`config.mk`:
```
export PLATFORM = asap7
export DESIGN_NAME = multicycle_conunit
export DESIGN_NICKNAME = d
export VERILOG_FILES = /design/src/rtl/multicycle_conunit.sv
export SDC_FILE = /design/constraint.sdc
export NUM_CORES = 1
export LEC_CHECK = 0
export ABC_CLOCK_PERIOD_IN_PS = 555
export BUFFER_PORTS_ARGS = -buffer_cell BUFx2_ASAP7_75t_R
export CAP_MARGIN = 20
export CORE_MARGIN = 0.75
export CORE_UTILIZATION = 34
export CORNER = TC
export CTS_BUF_LIST = BUFx8_ASAP7_75t_R
export DETAILED_ROUTE_END_ITERATION = 10
export PLACE_DENSITY = 0.58
export SLEW_MARGIN = 25
export SYNTH_ARGS = -nofsm -noshare
export SYNTH_HDL_FRONTEND = slang
export SYNTH_SLANG_ARGS = --single-unit
```
`constraint.sdc`:
```
# times in ps, capacitances in fF
create_clock -name Clk -period 555 [get_ports Clk]
set_input_delay 0 -clock Clk [delete_from_list [all_inputs] [get_ports Clk]]
set_output_delay 0 -clock Clk [all_outputs]
set_load 1 [all_outputs]
```
`src/rtl/multicycle_conunit.sv`:
```
// Multi-cycle MIPS control unit.
// Sequences each instruction through IF/ID/EXE/MEM/WB and drives the per-cycle
// write enables and mux selects of a shared-memory multi-cycle datapath.
//
// Ports:
//   Clk, Clrn        clock and synchronous active-low reset
//   Op, Func         opcode / function fields from the instruction register
//   Z                ALU zero flag (meaningful in EXE)
//   Mrdy             memory ready, completes an IF or MEM access
//   Pcwr, IRwr       PC / IR write enables
//   Iord             memory address select (0=PC, 1=ALU result)
//   Mrd, Wmem        memory read / write requests
//   Regrt, Se, Aluqb decode-level datapath selects
//   Aluc             ALU operation
//   Pcsrc            next-PC source (00 PC+4, 10 branch, 11 jump)
//   Reg2reg, Wreg    writeback source select / register file write enable
//   Ill              one-cycle illegal-instruction pulse in ID
//   State            current FSM state (IF=0 .. WB=4)
//   Icnt             retired-instruction counter
module multicycle_conunit #(
    parameter int unsigned EXT_OPS = 1,
    parameter int unsigned CNT_W   = 16
) (
    input  logic             Clk,
    input  logic             Clrn,
    input  logic [5:0]       Op,
    input  logic [5:0]       Func,
    input  logic             Z,
    input  logic             Mrdy,
    output logic             Pcwr,
    output logic             IRwr,
    output logic             Iord,
    output logic             Mrd,
    output logic             Wmem,
    output logic             Regrt,
    output logic             Se,
    output logic             Aluqb,
    output logic [2:0]       Aluc,
    output logic [1:0]       Pcsrc,
    output logic             Reg2reg,
    output logic             Wreg,
    output logic             Ill,
    output logic [2:0]       State,
    output logic [CNT_W-1:0] Icnt
);

    typedef enum logic [2:0] {
        StIf  = 3'd0,
        StId  = 3'd1,
        StExe = 3'd2,
        StMem = 3'd3,
        StWb  = 3'd4
    } state_t;

    state_t           state_q, state_d;
    logic [CNT_W-1:0] cnt_q;
    logic             cnt_inc;
    logic             pcwr, irwr, mrd, wmem, wreg, ill;

    // Instruction decode
    logic r_op, i_add, i_sub, i_and, i_or, i_slt, i_xor;
    logic i_addi, i_andi, i_ori, i_lw, i_sw, i_beq, i_bne, i_j;
    logic alu_r, alu_i, legal, taken;

    assign r_op   = (Op == 6'b000000);
    assign i_add  = r_op && (Func == 6'b100000);
    assign i_sub  = r_op && (Func == 6'b100010);
    assign i_and  = r_op && (Func == 6'b100100);
    assign i_or   = r_op && (Func == 6'b100101);
    assign i_slt  = (EXT_OPS != 0) && r_op && (Func == 6'b101010);
    assign i_xor  = (EXT_OPS != 0) && r_op && (Func == 6'b100110);
    assign i_addi = (Op == 6'b001000);
    assign i_andi = (Op == 6'b001100);
    assign i_ori  = (Op == 6'b001101);
    assign i_lw   = (Op == 6'b100011);
    assign i_sw   = (Op == 6'b101011);
    assign i_beq  = (Op == 6'b000100);
    assign i_bne  = (Op == 6'b000101);
    assign i_j    = (Op == 6'b000010);

    assign alu_r = i_add | i_sub | i_and | i_or | i_slt | i_xor;
    assign alu_i = i_addi | i_andi | i_ori;
    assign legal = alu_r | alu_i | i_lw | i_sw | i_beq | i_bne | i_j;
    assign taken = (i_beq & Z) | (i_bne & ~Z);

    // Decode-level selects are valid in every state
    assign Regrt   = alu_i | i_lw | i_sw | i_beq | i_bne | i_j;
    assign Se      = i_addi | i_lw | i_sw | i_beq | i_bne;
    assign Aluqb   = alu_r | i_beq | i_bne | i_j;
    assign Reg2reg = ~i_lw;

    always_comb begin
        Aluc = 3'b000;
        if (i_sub || i_beq || i_bne)  Aluc = 3'b001;
        else if (i_and || i_andi)     Aluc = 3'b010;
        else if (i_or || i_ori)       Aluc = 3'b011;
        else if (i_slt)               Aluc = 3'b100;
        else if (i_xor)               Aluc = 3'b101;
    end

    always_comb begin
        state_d = state_q;
        pcwr    = 1'b0;
        irwr    = 1'b0;
        Iord    = 1'b0;
        mrd     = 1'b0;
        wmem    = 1'b0;
        wreg    = 1'b0;
        Pcsrc   = 2'b00;
        ill     = 1'b0;
        cnt_inc = 1'b0;
        case (state_q)
            StIf: begin
                mrd = 1'b1;
                if (Mrdy) begin
                    pcwr    = 1'b1;
                    irwr    = 1'b1;
                    state_d = StId;
                end
            end
            StId: begin
                if (i_j) begin
                    pcwr    = 1'b1;
                    Pcsrc   = 2'b11;
                    cnt_inc = 1'b1;
                    state_d = StIf;
                end else if (!legal) begin
                    ill     = 1'b1;
                    state_d = StIf;
                end else begin
                    state_d = StExe;
                end
            end
            StExe: begin
                if (i_beq || i_bne) begin
                    if (taken) begin
                        pcwr  = 1'b1;
                        Pcsrc = 2'b10;
                    end
                    cnt_inc = 1'b1;
                    state_d = StIf;
                end else if (i_lw || i_sw) begin
                    state_d = StMem;
                end else begin
                    state_d = StWb;
                end
            end
            StMem: begin
                Iord = 1'b1;
                mrd  = i_lw;
                wmem = i_sw;
                if (Mrdy) begin
                    if (i_lw) begin
                        state_d = StWb;
                    end else begin
                        cnt_inc = 1'b1;
                        state_d = StIf;
                    end
                end
            end
            StWb: begin
                wreg    = 1'b1;
                cnt_inc = 1'b1;
                state_d = StIf;
            end
            default: state_d = StIf;
        endcase
    end

    // Reset gates every side-effecting request so an aborted instruction writes nothing
    assign Pcwr = Clrn & pcwr;
    assign IRwr = Clrn & irwr;
    assign Mrd  = Clrn & mrd;
    assign Wmem = Clrn & wmem;
    assign Wreg = Clrn & wreg;
    assign Ill  = Clrn & ill;

    always_ff @(posedge Clk) begin
        if (!Clrn) begin
            state_q <= StIf;
            cnt_q   <= '0;
        end else begin
            state_q <= state_d;
            if (cnt_inc) cnt_q <= cnt_q + 1'b1;
        end
    end

    assign State = state_q;
    assign Icnt  = cnt_q;

endmodule
```
==> results by stage, run 1 <==
STA:
- Setup repair after global routing left no endpoint under its margin.
- The max-slew violation total from the final report is 0.
- Setup violations remaining at the end of the flow were counted as 0.
- For the pin with the worst max-slew slack, the measured transition is around 100 ps.
- The setup TNS is 0 ps.
- The maximum clock frequency is about 2900 MHz.
- The final number of hold-violating endpoints is 0.
- After layout, the worst path uses between 60 and 70% of the clock period.
- Headroom to the max-slew limit came out at 68.8%.
- Subtracting the final worst setup slack from the clock period gives around 350 ps.
- The post-route clock skew is 1.94 ps.

Setup path:
- In this run the worst setup path begins at Icnt[3].
- The kind of start point of the critical path is a flop.
- Of all nets on the critical path, the largest fanout is 6.
- The cell repeated most along the worst path is OR5x1.
- The nature of the critical path endpoint is a flop.
- The launch instance of the worst register-to-register path is Icnt[3].
- The maximum single-stage delay on the critical path is ~64 ps.
- The signal on the critical path passes through OR5x1, OR3x1, OR4x1, OR5x1, OA211x2, AO21x1.
- The worst reg2reg path depth is 6.
- The last element of the critical path is Icnt[14].
- The class of the most critical setup path is flop to flop.
- For the worst setup path, the data arrival time is roughly 390 ps.
- The critical path required time is around 600 ps.
- The largest individual stage delay along the critical path comes from the cell DFFHQNx1.
- The setup slack on the worst flop-to-flop path is 205 ps.
- In this run the critical register-to-register path is captured at Icnt[14].

Finish:
- The post-route netlist has between 40 and 50% of its cells at a drive strength greater than 1.
- 0 antenna diodes ended up in the layout.
- After routing the design area is between 20 and 25 µm².
- The area overhead of the layout relative to synthesis is 26.7%.
- The final layout contains between 200 and 250 nets.

Pwr:
- The worst voltage drop across the vdd grid is around 0.84 mV.
- For this design the static power due to leakage is about 24 nW.
- The power density over cell area is between 3000 and 4000 nW/µm².

Synthesis:
- Of the total synthesized cell area, the portion taken by full adders, half adders and majority gates is 0.667%.
- Synthesis produced a netlist with a net count of 193.
- The combinational family with the most area after synthesis is simple AND/OR/NAND/NOR gates.
- For this run, the number of Yosys warnings is 1.
- A synthesized cell averages about 0.11 µm².
- The post-synthesis simple-gate area fraction is around a third.
- In this run, distinct cell masters in the synthesized netlist total 26.
- Counting flops and latches in the post-synthesis netlist gives 19.
- The commonest register cell after synthesis is DFFHQNx1.
- Summing the sequential cell areas from Yosys gives between 20% and 30% of the chip area.
- The synthesized netlist devotes under 10% of its cell area to XOR and XNOR gates.
- The cell count after synthesis came out at ~180.
- The mapped cell area is between 15 and 20 µm².
- The post-synthesis compound-gate area fraction is 24.7%.
- The post-synthesis async set-or-reset flop share is 0%.

Min path:
- The start point of the worst hold path is Mrdy.
- The path class of the lowest-slack min-delay path is input pin to flop.

Die:
- The number of primary I/O pins is 51.
- The die area is just over 80 µm².
- The initial utilization of the core area, before any placement, comes to 35.7%.
- The die outline width is approximately 9.1 µm.
- The initialized floorplan defines 27 standard-cell rows.
- The overall die height is 9.11 µm.
- The region available for standard cell placement spans 55.1 µm².

Outcome:
- The run finished with clean final reports.

Clock tree:
- Buffers added to address setup during post-CTS repair amount to 0.
- The CTS tree is done.
- Post-CTS repair changed the size of 0 cells.
- CTS saw 19 sinks.
- The post-CTS clock slew at the launch and capture registers of the worst setup and hold paths is between 15 and 20 ps.
- The hold buffer count at CTS is 0.
- The level count of the clock H-tree is 1.
- The latest clock arrival within the worst-skew pair is between 40 and 50 ps.
- No sink is reached through more buffers than the 2 on the longest clock path.
- The root buffer cell is BUFx8.
- Buffers inserted during clock tree synthesis total 3.

Drt:
- The post-detailed-route via-to-cell ratio is approximately 6.
- The number of iterations in the first detailed-routing pass is 2.
- After detailed routing, the average wire length per cell comes to between 1 and 1.5 µm.
- After detailed routing, the number of remaining DRC violations is 0.
- The final antenna-violating net count is 0.
- For this block, the initial DRC count from the detailed router was 29.
- For this block, the via count after detailed routing is around 1700.
- The final routed wirelength across all metal layers is between 400 and 500 µm.

Place:
- The number of port buffers is 50.
- Detailed placement ended at an HPWL of ~330 µm.
- The congestion estimate from routability-driven global placement came to approximately 0.53.
- The instance area after placement is 24.3 µm².

GRT:
- The wire length of the first global-routing pass is around 680 µm.
- The number of global-route vias before repair is 1610.
- The global route total overflow is 0.
- Global routing used ~6.4% of the available tracks.
- Entering global routing, the biggest net connects 28 pins.

Run:
- The max-capacitance violation count is 0.
-- cell families (layout without fill, tap and decap cells) --
family,count (synthesis),count (layout)
and+or+nand+nor,68,68
buffers and inverters,44,89
AOI/OAI and AO/OA,42,42
DFF,19,19
xor gates and xnor gates,3,3
adders and majority gates,1,1
-- layout make-up --
cell class	instances	area, µm²
inverter	34	1.50
clock inverter	1	0.0875
sequential	19	5.54
fill	340	30.2
multi-input combinational	114	11.9
tap	54	1.57
clock buffer	3	0.525
timing repair buffer	51	3.79
-- worst max-delay path, delay by kind of cell (launching register included) --
kind | cells | cell delay [ps]
and+or+nand+nor | 4 | 223
DFF | 1 | 64
AOI/OAI and AO/OA | 2 | 58
-- worst min-delay path by stage --
stage                           to  slack, ps  depth (start not counted)
final                     State[2]          2                          3
after global routing      State[2]          3                          3
after CTS                 State[2]        0.9                          3
after detailed placement        Se         49                          3
after global placement          Se         49                          3
after floorplan           State[1]          7                          1
-- registers in the layout (all words and copies together), names as in the netlist --
| register | flops |
|---|---|
| State | 3 |
| Icnt | 16 |
-- report_power, final --
part	total [mW]	leakage (nW)	internal [mW]	switching (mW)
clock network	0.0339	0.819	0.0193	0.0146
registers	0.0413	4.16	0.0409	0.000404
logic	0.0122	19.1	0.00597	0.00619
-- routing by layer --
layer  global-route usage [%]  part of all wire [%]  wire length [µm]  vias up
M5                       2.48                   4.6                19        0
M6                          0                     0                 0        0
M2                       14.4                    39               163      868
M4                       2.31                    10                42       22
M1                          -                     -                 -      711
M3                       12.0                    45               187      106
M7                          0                     0                 0        -
-- cell usage after synthesis (2+ instances only) --
| master | instances | share of area (%) |
|---|---|---|
| OR3x1 | 7 | 3.1 |
| INVx1 | 33 | 7.3 |
| OA211x2 | 13 | 7.7 |
| DFFHQNx1 | 19 | 28 |
| OAI21x1 | 9 | 5.3 |
| OR4x1 | 10 | 5.2 |
| NAND2x1 | 3 | 1.3 |
| NOR2x1 | 7 | 3.1 |
| AND4x1 | 4 | 2.1 |
| OA21x2 | 5 | 2.6 |
| AO21x1 | 8 | 3.6 |
| AO32x1 | 3 | 1.8 |
| XOR2x2 | 2 | 1.6 |
| AND3x1 | 13 | 5.8 |
| OR2x2 | 6 | 2.7 |
| BUFx2 | 10 | 3.7 |
| AND2x2 | 10 | 4.4 |
| OR5x1 | 7 | 4.1 |
-- cells in the final DEF (no fill, tap or decap), drive strengths merged --
| master | instances |
|---|---|
| XOR2 | 2 |
| OAI21 | 9 |
| AOI21 | 1 |
| AO31 | 1 |
| NAND2 | 3 |
| OR3 | 7 |
| AO32 | 3 |
| NOR2 | 7 |
| OA211 | 13 |
| BUF | 54 |
| OA21 | 5 |
| AO21 | 8 |
| AND4 | 4 |
| AND2 | 10 |
| DFFHQN | 19 |
| OR5 | 7 |
| MAJ | 1 |
| AND3 | 13 |
| OR4 | 10 |
| XNOR2 | 1 |
| OA31 | 1 |
| INV | 35 |
| NAND3 | 1 |
| OR2 | 6 |
| AOI211 | 1 |
-- per-stage QoR --
stage | hold WS [ps] | total power, mW | instances | utilization (%) | setup WS, ps
global route | 3.00 | 0.0897 | 276 | 45.2 | 195
CTS | 0.854 | 0.0882 | 276 | 45.2 | 206
global placement | 49.5 | 0.0548 | 271 | 43.9 | 209
detailed placement | 49.1 | 0.0548 | 272 | 44.1 | 210
finish | 2.12 | 0.0874 | 276 | 45.2 | 205
floorplan | 6.95 | 0.0500 | 177 | - | 221
Power figures use the tool's default switching activity.
==> run 2, diff against run 1 <==
ABC_AREA = 1   (was default)
ABC_CLOCK_PERIOD_IN_PS = 363   (was 555)
PLACE_DENSITY = 0.57   (was 0.58)
clock period = 363 ps   (was 555 ps; I/O delays follow)
==> results by stage, run 2 <==
STA:
- The final count of negative-setup-slack endpoints is 0.
- The max-slew headroom at the worst pin is between 60% and 70%.
- After layout, the worst path uses 76.6% of the clock period.
- The final number of hold-violating endpoints was 0.
- The post-route clock skew is between 1 and 1.5 ps.
- The setup TNS is 0 ps.
- For this run, the top clock speed supported by timing is 3590 MHz.
- Setup repair after global routing left no endpoint under its margin.
- The max-slew violation total from the final report is 0.
- The minimum hold slack is approximately 0.23 ps.
- The worst path in the final design needs a cycle of about 280 ps, including I/O delays and setup.
- For the pin with the worst max-slew slack, the measured transition is ~110 ps.

Min path:
- The path class of the lowest-slack min-delay path is input pin to flop.
- Along the worst hold path, the cell count comes to 4.

Drt:
- The total number of vias is between 1500 and 2000.
- The number of DRC violations after detailed routing is 0.
- After detailed routing, the total wire length is 456 µm.
- The final antenna-violating net count is 0.
- The number of iterations in the first detailed-routing pass is 4.
- In the detailed route, the total length drawn on M4 is about 36 µm.
- The routed length on M2 is slightly below 200 µm.
- After detailed routing, the number of vias per cell comes to between 5 and 6.
- Dividing the detail-routed wire length by the instance count gives about 1.4 µm.
- The M3 routed wirelength is 205 µm.
- The starting DRC count in detailed routing is 27.

Die:
- Once the floorplan was initialized, standard cells occupied 35.0% of the core.
- The core region is just over 70 µm².
- In this run the count of I/O pins placed on the die edge is between 50 and 60.
- The floorplan step defined a die boundary enclosing 101 µm².
- The die is approximately 10 µm tall.
- The die outline width is between 10 and 15 µm.
- The initialized floorplan defines 31 standard-cell rows.

Synthesis:
- The mapped cell area is 25.0 µm².
- Sorting the synthesized cells by area gives the leading types as DFFHQNx1, NAND2x1, NOR2x1, AOI21x1, NAND3x1.
- The top cell type by area accounts for 22.2% of the synthesized area.
- The most numerous cell in the Yosys netlist is INVx1.
- The share of the Yosys chip area taken by registers is between 20% and 30%.
- In the synthesized netlist the dominant register cell turns out to be DFFHQNx1.
- By count the netlist is led by INVx1, NAND2x1, NOR2x1.
- The synthesized netlist contains 29 unique library cells.
- In this run the mean area of a mapped cell was around 0.12 µm².
- The number of register bits inferred by synthesis is 19.
- For this run, the number of Yosys warnings is 1.
- The synthesized instance count is approximately 220.
- The biggest area consumer among synthesized cells is DFFHQNx1.
- After synthesis, the share of flip-flops with an asynchronous set or reset is 0%.
- Counting every net in the synthesized netlist gives approximately 230.

Setup path:
- The nature of the critical path endpoint is a flop.
- STA classifies the critical path startpoint as a flop.
- The worst reg2reg path depth is 8.
- Walking the worst path, the cells encountered are INVx3, AND3x4, INVx2, NOR2x1, NOR2x2, NAND2x2, AND3x1, OA21x2.
- In this design, the stage delay of the slowest critical-path cell is between 60 and 70 ps.
- Along the worst path, the maximum fanout reaches 12.
- Data on the critical path arrives at its endpoint at between 300 and 400 ps.
- The slowest cell on the critical path is DFFHQNx1.
- The critical path required time is 397 ps.
- The class of the most critical setup path is flop to flop.

GRT:
- The number of global-route vias before repair is 1833.
- The global route total overflow is 0.
- In the global route stage, overall resource usage came out at slightly below 6%.
- The largest net degree at the start of global routing is 18.
- The wire length of the first global-routing pass is between 700 and 800 µm.

Clock tree:
- Hold repair after CTS inserted 0 buffers.
- Once the clock tree was built, the resizer swapped 0 gates to a different size.
- The level count of the clock H-tree is 1.
- The worst-case clock buffer depth is 2.
- The sink count of the clock tree is 19.
- The latest clock arrival within the worst-skew pair is roughly 44 ps.
- Clock-pin slew was measured on the worst setup and hold paths at 15 ps.
- TritonCTS built the clock tree.
- The number of buffers inserted to repair setup after CTS is 0.
- The clock buffer count from CTS is 3.
- CTS placed an instance of BUFx8 at the clock tree root.

Finish:
- The repair_antennas step left the layout with diodes totalling 0.
- In the layout the commonest cells are BUFx2, INVx1, NAND2x1.
- Of the cells placed in the final design, the portion with a size suffix greater than 1 is roughly a third.
- The layout net count is around 280.
- From synthesis to final layout, the design area changed by 21.9%.
- The utilization after layout is a little over two fifths.
- The finished cells cover between 30 and 40 µm².
- Leaving out fill and tap cells, the most frequent cell in the layout is BUFx2.
- The number of flip-flops under the largest register name is 16.

Place:
- The placed wire-length estimate after detailed placement is between 300 and 400 µm.
- In this run the cell area measured after placement is 29.9 µm².
- In this run the tool buffered the top-level ports with 50 buffer cells.
- The final weighted congestion in routability-driven placement is around 0.54.

Pwr:
- For this design the ratio of total power to cell area is 4440 nW/µm².
- IR analysis of the VDD net gives a maximum drop of ~1.1 mV.
- For this design the static power due to leakage is 26.0 nW.

Outcome:
- The run finished with clean final reports.

Run:
- The max-capacitance violation count is 0.
-- run 2: routing by layer --
layer	track usage [%]	part of all wire, %
M7	0	0
M6	0	0
M5	2.12	4.6
M4	1.75	7.9
M3	11.3	45
M2	13.4	42
-- run 2: power by group --
part	total (mW)	switching, mW	internal, mW
combinational	0.0230	0.0142	0.00874
sequential	0.0630	0.000428	0.0625
clock	0.0492	0.0205	0.0287
total	0.135	0.0352	0.0999
-- run 2: path summary, 6_finish.rpt --
kind	from	slack, ps	endpoint
setup reg to reg	State[1]	85	Icnt[5]
setup / recovery	State[1]	85	Icnt[5]
hold / removal	Mrdy	0.2	State[1]
hold reg to reg	Icnt[13]	64	Icnt[13]
-- run 2: final cells by class --
cell class                      instances  area [µm²]
Fill cell                             381        41.0
Multi-Input combinational cell        151        17.0
Sequential cell                        19        5.54
Timing Repair Buffer                   50        3.65
Inverter                               41        1.90
Tap cell                               62        1.81
Clock buffer                            3       0.525
Clock inverter                          1      0.0437
-- run 2: per-stage QoR --
step	worst slack, ps	total power, mW	cells
after floorplan	102	0.0806	216
after global placement	87.1	0.0882	323
after detailed placement	82.9	0.0882	323
after CTS	86.4	0.136	327
after global routing	74.1	0.139	327
final	84.8	0.135	327
-- run 2: kinds of logic after synthesis --
kind of cell	share of synthesized area (%)
buf+inv	9.81
xor+xnor	1.29
simple gates	47.9
flops	22.2
compound gates	18.8
-- run 2: worst max-delay path: cells and delay by family, from the launching register on --
family / cells / cell delay, ps
simple gates: 5 / 142
flops: 1 / 69
buf+inv: 2 / 28
compound gates: 1 / 24
==> run 3, diff against run 2 <==
ABC_CLOCK_PERIOD_IN_PS = 290   (was 363)
clock period = 290 ps   (was 363 ps; I/O delays follow)
==> results by stage, run 3 (synthesis results as in run 2) <==
Setup path:
- The worst reg2reg path depth is 9.
- The terminus of the critical flop-to-flop path is Icnt[9].
- Across all register-to-register paths, the minimum setup slack is 20 ps.
- The peak fanout along the critical path is 10.
- The nature of the critical path endpoint is a flop.
- The launch instance of the worst register-to-register path is State[1].
- The class of the most critical setup path is flop to flop.
- The last element of the critical path is Icnt[9].
- The worst setup path is launched from a flop.
- The launching element of the worst setup path is State[1].
- The arrival time of data at the critical path endpoint is ~300 ps.
- The critical path required time is between 300 and 400 ps.

Drt:
- The total number of vias is about 1900.
- The sum of M4 wire segment lengths after detailed routing is between 30 and 40 µm.
- Using the TritonRoute via totals, the vias-per-cell ratio works out to roughly 5.7.
- The routed wire length per instance is approximately 1.4 µm.
- After detailed routing, the number of remaining DRC violations is 0.
- The final antenna-violating net count is 0.
- Summed over all nets, wire length on M3 after detailed routing comes to 207 µm.
- After detailed routing, the wire length on M2 is about 200 µm.
- The starting DRC count in detailed routing is 9.
- The number of iterations in the first detailed-routing pass is 2.
- The routed design has roughly 470 µm of wire.

STA:
- The max-slew headroom at the worst pin is 65.3%.
- The max-slew violation total from the final report came to 0.
- After layout, the worst setup slack is 20.3 ps.
- After layout, the minimum clock period comes to around 270 ps.
- Between clock sinks in the finished design, the worst skew comes to about 1.6 ps.
- The final count of negative-setup-slack endpoints is 0.
- On the final layout, the worst hold slack is 1.24 ps.
- Setup repair after global routing left no endpoint under its margin.
- Based on the critical path, the design can be clocked at up to 3710 MHz.
- The slew at the pin closest to its max-slew limit is between 100 and 150 ps.
- The setup TNS is 0 ps.
- The final number of hold-violating endpoints came to 0.
- The final clock period utilization by the worst path is just over 90%.

Place:
- During placement, the flow inserted port buffers numbering 50.
- The instance area after placement is ~30 µm².
- The wire-length estimate of the detail-placed layout is between 300 and 400 µm.
- The total placed cells including tap cells is 326.
- The final weighted congestion in routability-driven placement is around 0.53.
- The pre-CTS setup slack is between 15 and 20 ps.

Outcome:
- The run finished with clean final reports.

Pwr:
- The leakage power of the design is ~27 nW.
- The sum of internal, switching and leakage power is 0.169 mW.
- The part of the total power dissipated in combinational logic is about 17%.
- Dividing total power by cell area gives a power density of approximately 5500 nW/µm².
- The internal cell power is between 0.1 and 0.15 mW.
- The worst voltage drop across the vdd grid is 1.43 mV.
- Per report_power, the clock group accounts for approximately 36% of the total.
- For this design the total switching power over the nets is roughly 0.044 mW.
- The sequential group share of total power is a little under half.
- Net switching is about a quarter of the power.

Clock tree:
- The CTS tree is done.
- The sink count of the clock tree is 19.
- The cell sitting at the root of the clock tree is a BUFx8.
- In this run the post-CTS setup repair buffer count came out at 0.
- The post-cts repair resize count is 0.
- The number of clock buffers added by TritonCTS is 3.
- In this run, post-CTS hold repair placed 0 buffers.
- CTS built an H-tree with a depth of 1.
- The clock passes through at most 2 buffers.
- The later pin in the worst-skew pair is clocked with a latency of between 40 and 50 ps.
- The post-CTS clock slew at the launch and capture registers of the worst setup and hold paths is between 10 and 15 ps.

Die:
- The die covers 101 µm².
- The die is around 10 µm tall.
- The number of primary I/O pins is between 50 and 60.
- The initialized floorplan defines 31 standard-cell rows.
- The area of the core is 71.4 µm².
- The starting density of the core is a little over a third.
- The die is around 10 µm wide.

Finish:
- The final layout contains approximately 290 nets.
- After filler insertion, the fill cell instance count of the layout stands at around 410.
- The area overhead of the layout relative to synthesis is 23.0%.
- In the final layout, the multi-input gates occupy between 15 and 20 µm².
- The library cells used most frequently in the layout, excluding fill and tap cells, are BUFx2, INVx1, NAND2x1.
- The number of antenna diodes in the final layout is 0.
- The post-route netlist has 35.8% of its cells at a drive strength greater than 1.
- The register with the most flip-flops in the layout has 16 of them.
- The count of non-filler cells in the finished layout is 330.
- The area of all sequential standard cells is approximately 5.5 µm².
- The library cell used most frequently in the layout, excluding fill and tap cells, is BUFx2.
- With fillers left out, the area of the finished cells amounts to ~30 µm².
- The utilization after layout is between 40% and 50%.

GRT:
- Summed over all layers, the global routing overflow is 0.
- Global routing consumed, over all layers together, under 10% of the routing resources.
- The first global-routing pass estimated about 770 µm of wire.
- The largest net degree at the start of global routing is 18.
- The number of global-route vias before repair came to 1842.

Min path:
- The path class of the lowest-slack min-delay path is input pin to flop.

Run:
- The max-capacitance violation count is 0.
==> run 3: how the worst min path moves through the flow <==
stage / startpoint / to / slack [ps] / cells after the start
after floorplan: Op[2] / Reg2reg / 21 / 2
after global placement: Mrdy / State[1] / 50 / 4
after detailed placement: Mrdy / State[1] / 50 / 4
after CTS: Mrdy / State[1] / 0.8 / 4
after global routing: Mrdy / State[1] / 3 / 4
final: Mrdy / State[1] / 1 / 4
==> run 3: area by class of cell <==
| type | instances | area share, % |
|---|---|---|
| Tap cell | 62 | 5.89 |
| Sequential cell | 19 | 18.1 |
| Inverter | 41 | 6.18 |
| Clock buffer | 3 | 1.71 |
| Multi-Input combinational cell | 151 | 55.3 |
| Timing Repair Buffer | 53 | 12.7 |
| Clock inverter | 1 | 0.143 |
==> run 3: per-layer routing <==
layer  GRT usage (%)  part of all wire, %
M7                 0                    0
M6                 0                    0
M5              2.20                  4.3
M4              1.75                  7.5
M3              11.2                   45
M2              14.0                   43
==> run 3: power by group through the flow <==
stage          clock (mW)  combinational, mW  sequential, mW
2_1_floorplan           0             0.0197          0.0812
3_3_place_gp            0             0.0292          0.0813
3_5_place_dp            0             0.0291          0.0813
4_1_cts            0.0628             0.0292          0.0788
5_1_grt            0.0650             0.0307          0.0787
6_report           0.0614             0.0288          0.0788
==> run 3: critical path, stage by stage (launching register included) <==
cell and delay [ps]:
DFFHQNx1 68, INVx3 18, AND3x4 30, INVx2 10, NOR2x1 20, NOR2x2 18
NAND2x2 28, BUFx3 32, OAI21x1 14, AOI21x1 12
